--- config.mk ---
export PLATFORM = ihp-sg13g2
export DESIGN_NAME = transformer_stream_core
export DESIGN_NICKNAME = d
export VERILOG_FILES = /design/src/rtl/transformer_stream_core.sv
export SDC_FILE = /design/constraint.sdc
export NUM_CORES = 1
export LEC_CHECK = 0
export BUFFER_PORTS_ARGS = -buffer_cell sg13g2_buf_2
export CAP_MARGIN = 25
export CORE_MARGIN = 20
export CORE_UTILIZATION = 30
export CTS_CLUSTER_DIAMETER = 60
export DETAILED_ROUTE_END_ITERATION = 6
export SLEW_MARGIN = 10
export SYNTH_ARGS = -nofsm -noshare
export SYNTH_HDL_FRONTEND = slang
export SYNTH_SLANG_ARGS = --single-unit
--- constraint.sdc ---
create_clock -name clk -period 2.65 [get_ports clk]
set_input_delay 0.1325 -clock clk [delete_from_list [all_inputs] [get_ports clk]]
set_output_delay 0.1325 -clock clk [all_outputs]
set_load 0.1 [all_outputs]
--- src/rtl/transformer_stream_core.sv ---
// Streaming N x N matrix core: buffers one frame, waits a fixed compute latency,
// then drains it through one of four per-frame element transforms.
module transformer_stream_core #(
  parameter int unsigned MATRIX_SIZE    = 4,
  parameter int unsigned DATA_WIDTH     = 16,
  parameter int unsigned COMPUTE_CYCLES = 33
) (
  input  logic                  clk,
  input  logic                  rst_n,
  input  logic [1:0]            cfg_mode,
  input  logic [3:0]            cfg_shift,
  input  logic                  in_valid,
  input  logic [DATA_WIDTH-1:0] in_data,
  input  logic                  in_last,
  output logic                  in_ready,
  output logic                  out_valid,
  output logic [DATA_WIDTH-1:0] out_data,
  input  logic                  out_ready,
  output logic                  out_last,
  output logic                  busy,
  output logic                  done,
  output logic                  err_last
);

  localparam int unsigned DEPTH  = MATRIX_SIZE * MATRIX_SIZE;
  localparam int unsigned IDX_W  = $clog2(DEPTH);
  localparam int unsigned CNT_W  = (COMPUTE_CYCLES > 1) ? $clog2(COMPUTE_CYCLES) : 1;
  localparam int unsigned WIDE_W = DATA_WIDTH + 15;
  localparam logic [IDX_W-1:0] LAST_IDX = IDX_W'(DEPTH - 1);
  localparam logic [CNT_W-1:0] CMP_LAST = CNT_W'(COMPUTE_CYCLES - 1);

  typedef enum logic [1:0] {S_LOAD, S_COMPUTE, S_DRAIN} state_t;

  state_t                state, state_nxt;
  logic [IDX_W-1:0]      wr_idx, rd_idx, src_idx;
  logic [CNT_W-1:0]      cmp_cnt;
  logic [1:0]            mode_q;
  logic [3:0]            shift_q;
  logic [DATA_WIDTH-1:0] buffer [DEPTH];
  logic [DATA_WIDTH-1:0] elem, result, sat_val;
  logic [WIDE_W-1:0]     wide;
  logic                  in_hs, out_hs, shift_fits;

  assign in_ready  = (state == S_LOAD);
  assign out_valid = (state == S_DRAIN);
  assign busy      = (state == S_COMPUTE) || (state == S_DRAIN);
  assign out_last  = out_valid && (rd_idx == LAST_IDX);
  assign in_hs     = in_valid && in_ready;
  assign out_hs    = out_valid && out_ready;

  always_comb begin
    state_nxt = state;
    case (state)
      S_LOAD:    if (in_hs && wr_idx == LAST_IDX) state_nxt = S_COMPUTE;
      S_COMPUTE: if (cmp_cnt == CMP_LAST)         state_nxt = S_DRAIN;
      S_DRAIN:   if (out_hs && rd_idx == LAST_IDX) state_nxt = S_LOAD;
      default:   state_nxt = S_LOAD;
    endcase
  end

  always_ff @(posedge clk) begin
    if (!rst_n) state <= S_LOAD;
    else        state <= state_nxt;
  end

  always_ff @(posedge clk) begin
    if (!rst_n) begin
      wr_idx   <= '0;
      rd_idx   <= '0;
      cmp_cnt  <= '0;
      mode_q   <= '0;
      shift_q  <= '0;
      done     <= 1'b0;
      err_last <= 1'b0;
    end else begin
      done     <= 1'b0;
      err_last <= 1'b0;
      if (in_hs) begin
        if (wr_idx == '0) begin
          mode_q  <= cfg_mode;
          shift_q <= cfg_shift;
        end
        // Element count alone frames the matrix; in_last is only audited.
        err_last <= in_last ^ (wr_idx == LAST_IDX);
        wr_idx   <= (wr_idx == LAST_IDX) ? '0 : wr_idx + 1'b1;
      end
      if (state == S_COMPUTE) begin
        cmp_cnt <= (cmp_cnt == CMP_LAST) ? '0 : cmp_cnt + 1'b1;
        rd_idx  <= '0;
      end
      if (out_hs) begin
        rd_idx <= (rd_idx == LAST_IDX) ? '0 : rd_idx + 1'b1;
        done   <= (rd_idx == LAST_IDX);
      end
    end
  end

  always_ff @(posedge clk) begin
    if (in_hs) buffer[wr_idx] <= in_data;
  end

  always_comb begin
    src_idx = rd_idx;
    if (mode_q == 2'b01)
      src_idx = IDX_W'((32'(rd_idx) % MATRIX_SIZE) * MATRIX_SIZE + 32'(rd_idx) / MATRIX_SIZE);
    elem = buffer[src_idx];
    // Shift in a widened sign-extended copy; in range iff the bits above the result sign all match it.
    wide       = {{15{elem[DATA_WIDTH-1]}}, elem} << shift_q;
    shift_fits = (&wide[WIDE_W-1:DATA_WIDTH-1]) || !(|wide[WIDE_W-1:DATA_WIDTH-1]);
    sat_val    = elem[DATA_WIDTH-1] ? {1'b1, {(DATA_WIDTH-1){1'b0}}}
                                    : {1'b0, {(DATA_WIDTH-1){1'b1}}};
    case (mode_q)
      2'b10:   result = elem[DATA_WIDTH-1] ? '0 : elem;
      2'b11:   result = shift_fits ? wide[DATA_WIDTH-1:0] : sat_val;
      default: result = elem;
    endcase
    out_data = out_valid ? result : '0;
  end

endmodule
### Word level (Yosys, flattened, before mapping)

Memories as Yosys holds them, arrays and structs flattened.
Index checks and enable logic that the tools add are counted.

* register bits after elaboration: 24
* latch bits: 0
* RAM bits: 256
* bits in read-only memories: 0
* bits of input ports: 27
* memories kept: 1

Memories
* buffer: words 16, bits a word 16, rd ports 1, clocked after Yosys merged registers in 0, wr ports 1, RTL line 39 `logic [DATA_WIDTH-1:0] buffer [DEPTH];`

* add/subtract/negate cells: 4
* $mul: 0
* divide/modulo/power cells: 0
* $lt $le $gt $ge: 0
* equality and inequality tests: 11
* shifts and indexed selects: 1
* muxes and demuxes: 17
* bitwise operators: 1
* reduce and logical (&&, ||, !) cells: 17

Operators with widths (number)
* 2-to-1 mux 16 bit: 3
* case mux 16 bit (2 select lines): 1
* left shift 31 x 4 -> 31 bit: 1
* 2-to-1 mux 4 bit: 5
* AND reduction 16 bit: 1
* OR reduction 16 bit: 1
* 2-to-1 mux 15 bit: 1
* adder 4 x 1 -> 4 bit, second input constant: 2
* == test 4 bit, second input constant: 2
* adder 6 x 1 -> 6 bit, second input constant: 1
* == test 2 bit, second input constant: 3
* == test 6 bit, second input constant: 1
* 2-to-1 mux 2 bit: 3
* 2-to-1 mux 6 bit: 1
* case mux 2 bit (3 select lines): 1
* AND reduction 2 bit: 3
* logical AND 1 bit: 5
* adder 4 x 2 -> 4 bit: 1
* == test 2 x 1 -> 1 bit, second input constant: 2
* zero test 4 bit: 1
* inequality test 2 x 1 -> 1 bit, second input constant: 2
* AND reduction 3 bit: 1
* zero test 2 bit: 1
* logical OR 1 bit: 2
* other kinds (5): 6

### Depth between registers and ports, before layout

Gate-level depths: netlist (run 1).
An unclocked memory read counts as a cell.

* depth in word-level cells: 10
* mapped depth: 20
* gate-level depth less buffers: 13

### Worst setup path before layout (run 1)

Ideal clock, no wire load.

* path type: register to output
* from: register mode_q[0]
* to: output out_data[10]
* arrival time: 2885 ps
* slack: -368 ps
* stages on the path, launching flop included: 19
* path buffers: 5
* path through: dfrbpq_1 > buf_8 > nor2b_2 > buf_4 > mux2_1 > buf_2 > a221oi_1 > a21o_1 > a221oi_1 > mux2_1 > mux2_1 > mux4_1 > or4_1 > a21o_1 > nor2b_1 > a22oi_1 > buf_4 > buf_8 > o21ai_1

* cells in the longest elaborated chain, start to end: 10
* elaborated cells between the ends (all ways): 15

RTL lines
* start, declared: RTL line 37 `logic [1:0] mode_q;`
* start signal, assigned: RTL line 80 `mode_q <= cfg_mode;`
* == test 2 x 1 -> 1 bit: RTL line 104 `if (mode_q == 2'b01)`
* 2-to-1 mux 4 bit: RTL line 104
* memory read (16 x 16 bit)
* left shift 31 x 4 -> 31 bit: RTL line 108 `wide = {{15{elem[DATA_WIDTH-1]}}, elem} << shift_q;`
* OR reduction 16 bit: RTL line 109 `shift_fits = (&wide[WIDE_W-1:DATA_WIDTH-1]) || !(|wide[WIDE_W-1:DATA_WIDTH-1]);`
* zero test 1 bit: RTL line 109
* logical OR 1 bit: RTL line 109
* 2-to-1 mux 16 bit: RTL line 114 `2'b11: result = shift_fits ? wide[DATA_WIDTH-1:0] : sat_val;`
* case mux 16 bit (2 select lines) (*): RTL line 112 `case (mode_q)`
* 2-to-1 mux 16 bit (*): RTL line 117 `out_data = out_valid ? result : '0;`
* end, declared: RTL line 17 `output logic [DATA_WIDTH-1:0] out_data,`

Mark *: on every way between the ends. The rest lies on a longest branch, timed or not.

### Worst setup path after layout (run 1)

* from: register mode_q[1]
* to: output out_data[2]

The elaborated chain is that of the path after synthesis.

==> flow_metrics.py, run 1 <==
metrics = {
    "worst_setup_path": {
        "worstSetupPathDepth": 18,
        "crit_type": "reg2out",
        "path_cells": "nand2b_2, buf_2, buf_2, mux2_2, buf_2, a221oi_1, mux4_1, buf_1, inv_2, mux4_1, buf_1, or3_1, o21ai_1, a22oi_1, buf_4, o21ai_1, buf_2, buf_16",
        "cp_max_fo": 8,
        "critical_path.top_delay_family": "buffers and inverters",
        "start_kind": "register",
        "path_buf_inv": 9,
        "slowest_delay_ps": 330,
        "end_kind": "primary output",
        "ff2ff_path_depth": 5,
        "cp.required_ps": 2520,
        "cp.arrival_ps": 3010,
        "critPathMostFrequentCell": "buf_2",
        "crit_slowest_cell": "mux4_1",
    },
    "pwr": {
        "powerDensity_nw_per_um2": 339,
        "internal-power_w": 0.00962,
        "power_w": 0.0118,
        "clkPwrFrac": 0.353,
        "peakVddDrop_uv": 6510,
        "p_leak_nw": 3590,
        "p_sw_w": 0.00213,
        "pwr-share-comb": 0.105,
        "sw_frac_of_total": 0.181,
        "pwr-share-seq": 0.542,
    },
    "global_route": {
        "antenna_found_initial": 0,
        "grtUsageTotal": 0.0698,
        "grt_remaining_overflow": 0,
        "grt_pass1_wl_microns": 95000,
        "first_global_vias": 12863,
        "grt_max_degree": 9,
    },
    "route": {
        "ant_nets": 0,
        "routed_wl_microns": 63400,
        "dr_wl_metal4_microns": 1920,
        "wl_per_cell_microns": 31.4,
        "drt_iter0_drc": 615,
        "metal3_length_microns": 29800,
        "route.detailed.drc": 0,
        "wl_metal2_microns": 31600,
        "routed-via-count": 12372,
        "drtPass1Iterations": 5,
        "via_per_inst": 6.13,
    },
    "floorplan": {
        "die_w_microns": 341,
        "initial_utilization": 0.306,
        "ios": 49,
        "core_sq_um": 88600,
        "num_rows": 78,
        "n_tap_cell": 0,
        "die_y_microns": 341,
        "dieArea_sq_um": 116000,
    },
    "final_layout": {
        "fin_nets": 2031,
        "fin_area_sq_um": 34700,
        "drive_above_1_share": 0.124,
        "num_antenna_cells": 0,
        "area_growth_pct": 27.9,
    },
    "timing": {
        "slew_headroom": 0.743,
        "fmax_mhz": 319,
        "fin_skew_ps": 10.6,
        "drv_fanout": 0,
        "fin_ws_ps": -488,
        "hold_viol": 0,
        "fin_crit_sh": 1.18,
        "fin_crit_ps": 3140,
        "tightest_slew_ps": 644,
        "rsz0062_at_grt": "true",
        "report.final.setup_viol": 15,
        "slew_violations": 0,
    },
    "clocking": {
        "cts.clk_slew.worst_paths_ps": 20,
        "cts_tree": "built",
        "cts-root-buf": "buf_16",
        "hold_buffers": 0,
        "cts.sinks": 280,
        "h-tree-depth": 3,
        "cts_max_path_buffers": 3,
        "cts_buffers": 48,
        "clk_latency_ps": 270,
    },
    "status": {
        "outcome": "complete, but fails checks",
        "violations": "negative setup slack",
    },
    "logic_synthesis": {
        "ys_ff_latch": 280,
        "synth_flop_cell": "dfrbpq_1",
        "yosys_warnings": 1,
        "synthCells": 1411,
        "syn_avg_cell_area_sq_um": 19.2,
        "syn_area_sq_um": 27100,
        "synthDistinctLibCells": 35,
        "yosysSeqAreaShare": 0.506,
    },
    "placed_design": {
        "hpwl_microns": 48900,
        "gp_congestion": 0.491,
        "portBuffers": 48,
        "post_dp_cell_area_sq_um": 31800,
    },
    "hold_path": {
        "hold_path_class": "in2reg",
        "whs_path_depth": 2,
    },
    "flow_run": {
        "max_cap_viol_count": 0,
    },
}
==> cell usage in the layout (no fill, tap or decap), types with 28 or more instances in the layout <==
| cell type | instances |
|---|---|
| a22oi_1 | 71 |
| a221oi_1 | 62 |
| dfrbpq_1 | 278 |
| inv_1 | 30 |
| buf_16 | 66 |
| nor2_1 | 62 |
| buf_1 | 258 |
| a21oi_1 | 34 |
| nand4_1 | 28 |
| tiehi | 280 |
| nand2_1 | 124 |
| nand3_1 | 65 |
| mux2_1 | 275 |
| o21ai_1 | 53 |
| buf_8 | 29 |
| buf_2 | 100 |
==> final timing paths <==
path	from	end	slack (ps)
worst max-delay path	mode_q[1]	out_data[2]	-490
worst min-delay path	in_data[2]	buffer[8][2]	70
worst max register to register	state[1]	buffer[15][9]	640
worst min register to register	buffer[10][11]	buffer[10][11]	300
==> cell usage after synthesis, types with 4 or more instances <==
library cell / n / area share
xor2_1: 6 / 0.0032
and2_1: 31 / 0.010
and3_1: 6 / 0.0028
buf_1: 113 / 0.030
buf_2: 28 / 0.0094
nand3b_1: 4 / 0.0019
or3_1: 9 / 0.0042
a22oi_1: 71 / 0.028
buf_4: 6 / 0.0032
nor2b_1: 13 / 0.0043
and4_1: 8 / 0.0043
or2_1: 5 / 0.0017
buf_8: 7 / 0.0061
nor4_1: 4 / 0.0016
nand2_1: 129 / 0.035
nand2b_1: 18 / 0.0060
nand4_1: 28 / 0.011
inv_1: 26 / 0.0052
dfrbpq_1: 280 / 0.51
mux2_1: 281 / 0.19
nand3_1: 65 / 0.022
nor2_1: 64 / 0.017
a21o_1: 25 / 0.012
mux4_1: 11 / 0.015
nor3_1: 10 / 0.0033
a21oi_1: 38 / 0.013
a221oi_1: 62 / 0.033
o21ai_1: 53 / 0.018
==> flip-flops by register name, indices dropped and copies added (netlist names) <==
register and count:
cmp_cnt 6, state 2, rd_idx 4, wr_idx 4, shift_q 4, err_last 1, buffer 256, mode_q 2
done 1
==> metal layers <==
layer,part of all wire,global-route usage
Metal2,0.50,0.163
Metal3,0.47,0.119
Metal5,0.0018,0.000497
Metal4,0.030,0.000618
==> what timing repair did <==
action / 4_1_cts / 5_1_grt
setup buffers: 22 / 10
pin swaps: 27 / 27
gates resized for setup: 51 / 17
setup endpoints to repair: 16 / 16
==> area by class of cell <==
class | instances | area (sq um)
sequential | 280 | 13700
tie | 280 | 2030
timing repair buffer | 418 | 4410
inverter | 26 | 143
multi-input combinational | 950 | 12000
clock buffer | 52 | 2290
clock inverter | 11 | 81.6
fill | 5431 | 53900
==> kinds of logic (layout without fill, tap and decap cells) <==
group	Yosys count	count (layout)	share of synthesized area
flip-flops	280	280	0.506
multiplexers	292	292	0.203
buffers and inverters	180	507	0.0541
other	1	280	0.000267
AND/OR/NAND/NOR	401	401	0.129
AO/OA/AOI/OAI	249	249	0.104
XOR/XNOR	8	8	0.00428
==> power groups by stage <==
stage	clock network (W)	logic, W	registers [W]
CTS	0.00416	0.00120	0.00637
floorplan	0	0.000783	0.00635
global route	0.00431	0.00136	0.00640
detailed placement	0	0.00115	0.00642
global placement	0	0.00113	0.00640
finish	0.00415	0.00123	0.00637
==> stage by stage <==
stage                util  TNS [ps]  hold WS, ps  cells  worst slack (ps)
floorplan               -     -4220          268   1690              -324
finish              0.392     -6940         74.6   2017              -488
CTS                 0.390     -7440         16.9   2008              -533
global placement    0.359     -6480          295   1924              -466
global route        0.392    -10900         15.1   2017              -761
detailed placement  0.359     -6860          296   1924              -520
Power figures use the tool's default switching activity.
==> run 2: changes to the inputs <==
REMOVE_ABC_BUFFERS = 1   (was unset)
SKIP_LAST_GASP = 1   (was unset)
==> flow_metrics.py, run 2 (synthesis gave the netlist of run 1 again) <==
metrics = {
    "floorplan": {
        "num_rows": 78,
        "core_sq_um": 88600,
        "ios": 49,
        "die_y_microns": 341,
        "n_tap_cell": 0,
        "initial_utilization": 0.306,
        "dieArea_sq_um": 116000,
        "die_w_microns": 341,
    },
    "placed_design": {
        "dp_slack_ps": -444,
        "hpwl_microns": 49800,
        "post_dp_cell_area_sq_um": 32000,
        "portBuffers": 48,
        "gp_congestion": 0.494,
    },
    "timing": {
        "fmax_mhz": 316,
        "setup_tns_ps": -6930,
        "fin_crit_ps": 3160,
        "drv_fanout": 0,
        "slew_violations": 0,
        "report.final.setup_viol": 15,
        "timing.hold.ws_ps": 61.7,
        "rsz0062_at_grt": "true",
        "slew_headroom": 0.781,
        "fin_skew_ps": 4.13,
        "tightest_slew_ps": 548,
        "fin_crit_sh": 1.19,
        "hold_viol": 0,
        "fin_ws_ps": -510,
    },
    "worst_setup_path": {
        "r2r_start": "state[1]",
        "cp_max_fo": 8,
        "ff2ff_path_depth": 5,
        "rrSetupSlack_ps": 690,
        "start_kind": "register",
        "crit_type": "reg2out",
        "r2r-end": "buffer[7][6]",
        "end_kind": "primary output",
        "cp.required_ps": 2520,
        "cp.arrival_ps": 3030,
    },
    "final_layout": {
        "fin_nets": 2043,
        "drive_above_1_share": 0.126,
        "largest_reg_flops": 256,
        "most-common-layout-cells": "280 x tiehi, 277 x mux2_1, 277 x dfrbpq_1, 268 x buf_1, 124 x nand2_1",
        "regMostFlops": "buffer",
        "num_antenna_cells": 0,
        "area_growth_pct": 29.1,
        "reg_top3": "buffer x256, cmp_cnt x6",
        "final_util": 0.395,
        "layout_commonest_cell": "tiehi",
        "fin_area_sq_um": 35000,
    },
    "clocking": {
        "cts_buffers": 49,
        "clk_latency_ps": 270,
        "cts_tree": "built",
        "cts.clk_slew.worst_paths_ps": 20,
        "cts.sinks": 280,
        "cts_max_path_buffers": 3,
        "h-tree-depth": 3,
        "cts-root-buf": "buf_16",
        "hold_buffers": 0,
    },
    "hold_path": {
        "hold_path_class": "in2reg",
        "whs_path_depth": 3,
        "hold_path_end": "buffer[13][5]",
        "worstHoldStart": "in_data[5]",
    },
    "route": {
        "routed.top_layer": "Metal5",
        "ant_nets": 0,
        "wl_per_cell_microns": 31.2,
        "via_per_inst": 6.11,
        "drt_iter0_drc": 749,
        "route.detailed.drc": 0,
        "routed_wl_microns": 63300,
        "dr_wl_metal4_microns": 2540,
        "drtPass1Iterations": 5,
        "wl_metal2_microns": 32300,
        "metal3_length_microns": 28400,
        "routed-via-count": 12399,
    },
    "global_route": {
        "grt_pass1_wl_microns": 95400,
        "grt_remaining_overflow": 0,
        "antenna_found_initial": 0,
        "grt_max_degree": 9,
        "grtUsageTotal": 0.0701,
        "first_global_vias": 12711,
    },
    "status": {
        "outcome": "complete, but fails checks",
        "violations": "negative setup slack",
    },
    "pwr": {
        "p_leak_nw": 3580,
        "powerDensity_nw_per_um2": 341,
        "peakVddDrop_uv": 6730,
    },
    "flow_run": {
        "max_cap_viol_count": 0,
    },
}
## run 2: stage by stage
stage | total power, W | instances
CTS | 0.0119 | 2012
finish | 0.0119 | 2028
global route | 0.0123 | 2028
detailed placement | 0.00755 | 1923
global placement | 0.00752 | 1923
floorplan | 0.00709 | 1536
## run 2: cell type report
type / instances / area [sq um]
fillers: 5361 / 53600
flip-flops and latches: 280 / 13700
multi-input cells: 950 / 12100
repair buffers: 429 / 4600
clock buffers: 55 / 2430
tie cells: 280 / 2030
inverters: 26 / 143
clock inverters: 8 / 54.4
## run 2: worst max-delay path, cell delays in order (launching register included)
cell	delay (ps)
dfrbpq_1	170
nor2b_2	160
mux2_2	240
buf_8	110
buf_8	80
a221oi_1	190
a21o_1	130
a221oi_1	90
mux4_1	290
buf_2	120
inv_2	30
mux4_1	190
nand2_2	70
a21o_1	140
nand3b_1	140
buf_4	110
buf_1	80
buf_1	80
a22oi_1	90
o21ai_1	60
buf_2	100
buf_16	90
## run 2: layer usage
layer / global-route usage / vias to the layer above
Metal5: 0 / -
Metal2: 0.169 / 5785
Metal3: 0.114 / 349
Metal4: 0.00334 / 2
Metal1: - / 6263
## run 2: what timing repair did
action,4_1_cts,5_1_grt
pin swaps,29,37
gates resized for setup,32,35
endpoints found under the setup margin,15,15
setup buffers,27,19
## run 2: how the worst max path moves through the flow
stage / from / endpoint / slack (ps) / depth (start not counted)
2_1_floorplan: rd_idx[2] / out_data[10] / -1430 / 13
3_3_place_gp: rd_idx[0] / out_data[13] / -460 / 20
3_5_place_dp: rd_idx[2] / out_data[13] / -440 / 19
4_1_cts: rd_idx[0] / out_data[13] / -530 / 19
5_1_grt: rd_idx[0] / out_data[13] / -740 / 18
6_report: mode_q[0] / out_data[10] / -510 / 21
## run 2: power breakdown
part           total, W  internal [W]  switching [W]
Combinational   0.00123      0.000602       0.000626
Clock           0.00433       0.00295        0.00138
Sequential      0.00638       0.00622       0.000155
Total            0.0119       0.00977        0.00216
==> run 3: changes to the inputs <==
CELL_PAD_IN_SITES_DETAIL_PLACEMENT = 0   (was unset)
CELL_PAD_IN_SITES_GLOBAL_PLACEMENT = 1   (was unset)
PLACE_DENSITY_LB_ADDON = 0.1   (was unset)
RECOVER_POWER = 100   (was unset)
==> flow_metrics.py, run 3 (synthesis gave the netlist of run 1 again) <==
metrics = {
    "final_layout": {
        "largest_reg_flops": 256,
        "area_growth_pct": 33.4,
        "fin_nets": 2074,
        "layout_commonest_cell": "tiehi",
        "regMostFlops": "buffer",
        "drive_above_1_share": 0.154,
        "reg_top3": "buffer x256, cmp_cnt x6",
        "most-common-layout-cells": "280 x tiehi, 277 x dfrbpq_1, 275 x mux2_1, 249 x buf_1, 121 x nand2_1",
        "fin_area_sq_um": 36200,
        "fillers": 5403,
        "num_antenna_cells": 0,
    },
    "clocking": {
        "cts_max_path_buffers": 3,
        "cts_buffers": 54,
        "cts.clk_slew.worst_paths_ps": 20,
        "h-tree-depth": 3,
        "cts-root-buf": "buf_16",
        "cts_tree": "built",
        "cts.sinks": 280,
        "clk_latency_ps": 290,
    },
    "worst_setup_path": {
        "path_buf_inv": 8,
        "critPathMostFrequentCell": "buf_2",
        "critical_path.top_delay_family": "buffers and inverters",
        "rrSetupSlack_ps": 730,
        "end_kind": "primary output",
        "crit_type": "reg2out",
        "cp.required_ps": 2520,
        "start_kind": "register",
        "crit_slowest_cell": "a221oi_1",
        "slowest_delay_ps": 250,
        "path_cells": "nor2b_2, buf_2, buf_2, mux2_1, mux4_1, a221oi_1, nor2_1, or2_1, nand4_1, a221oi_1, buf_2, nor2_1, a21o_1, buf_1, nand3b_1, buf_8, buf_1, a22oi_1, o21ai_1, buf_2, buf_16",
        "cp.arrival_ps": 3060,
        "cp_max_fo": 8,
    },
    "timing": {
        "fin_crit_ps": 3190,
        "slew_violations": 0,
        "hold_viol": 0,
        "fmax_mhz": 313,
        "fin_crit_sh": 1.20,
        "fin_skew_ps": 8.33,
        "tightest_slew_ps": 534,
        "drv_fanout": 0,
        "report.final.setup_viol": 15,
        "fin_ws_ps": -540,
        "timing.hold.ws_ps": 59.8,
        "rsz0062_at_grt": "true",
        "slew_headroom": 0.787,
    },
    "placed_design": {
        "gp_congestion": 0.489,
        "hpwl_microns": 55600,
        "dp_slack_ps": -399,
        "post_dp_cell_area_sq_um": 32500,
        "portBuffers": 48,
    },
    "route": {
        "routed-via-count": 12155,
        "route.detailed.drc": 0,
        "via_per_inst": 5.85,
        "routed_wl_microns": 71100,
        "ant_nets": 0,
        "wl_per_cell_microns": 34.2,
        "drt_iter0_drc": 461,
        "drtPass1Iterations": 5,
    },
    "floorplan": {
        "core_sq_um": 88600,
        "initial_utilization": 0.306,
        "num_rows": 78,
        "ios": 49,
        "n_tap_cell": 0,
        "die_y_microns": 341,
        "dieArea_sq_um": 116000,
        "die_w_microns": 341,
    },
    "global_route": {
        "grtUsageTotal": 0.0796,
        "grt_pass1_wl_microns": 104000,
        "grt_max_degree": 9,
        "first_global_vias": 13042,
        "grt_remaining_overflow": 0,
        "antenna_found_initial": 0,
    },
    "pwr": {
        "power_w": 0.0127,
        "p_leak_nw": 3520,
        "peakVddDrop_uv": 8500,
        "powerDensity_nw_per_um2": 352,
    },
    "hold_path": {
        "hold_path_class": "in2reg",
    },
    "status": {
        "violations": "negative setup slack",
        "outcome": "complete, but fails checks",
    },
    "flow_run": {
        "max_cap_viol_count": 0,
    },
}
-- run 3: cell types whose count changed in the layout (fill, tap and decap cells not counted), sizes merged --
cell	delta
buf	+32
dlygate4sd3	+5
inv	+13
-- run 3: worst paths after layout --
kind,depth (start not counted),to,from
worst max-delay path,21,out_data[5],mode_q[0]
worst min-delay path,2,buffer[14][1],in_data[1]
worst min register to register,2,buffer[13][5],buffer[13][5]
worst max register to register,7,mode_q[1],state[1]
-- run 3: timing repair --
item	4_1_cts	5_1_grt
setup buffers	15	19
hold buffers	5	0
pin swaps	17	32
resized for setup	26	48
endpoints found under the setup margin	15	16
endpoints found under the hold margin	6	0
-- run 3: layout make-up --
class	count	area (sq um)	share of cell area
Sequential cell	280	13700	0.379
Multi-Input combinational cell	950	12100	0.333
Timing Repair Buffer	455	5230	0.144
Clock buffer	66	2860	0.0791
Tie cell	280	2030	0.0561
Clock inverter	21	149	0.00411
Inverter	26	142	0.00391
-- run 3: routing by layer --
metal	wire, microns	vias to the layer above	track usage
Metal4	907	2	0
Metal5	4	-	0
Metal3	33700	134	0.139
Metal1	-	6367	-
Metal2	36500	5652	0.183
-- run 3: where the power goes --
part	internal, W	switching (W)
Clock	0.00349	0.00158
Sequential	0.00622	0.000147
Combinational	0.000636	0.000656
-- run 3: metrics by stage --
step | utilization | setup TNS (ps) | cells
CTS | 0.404 | -7990 | 2063
detailed placement | 0.367 | -5290 | 1958
finish | 0.409 | -7620 | 2078
global placement | 0.367 | -5610 | 1958
floorplan | - | -22000 | 1536
global route | 0.409 | -11330 | 2078
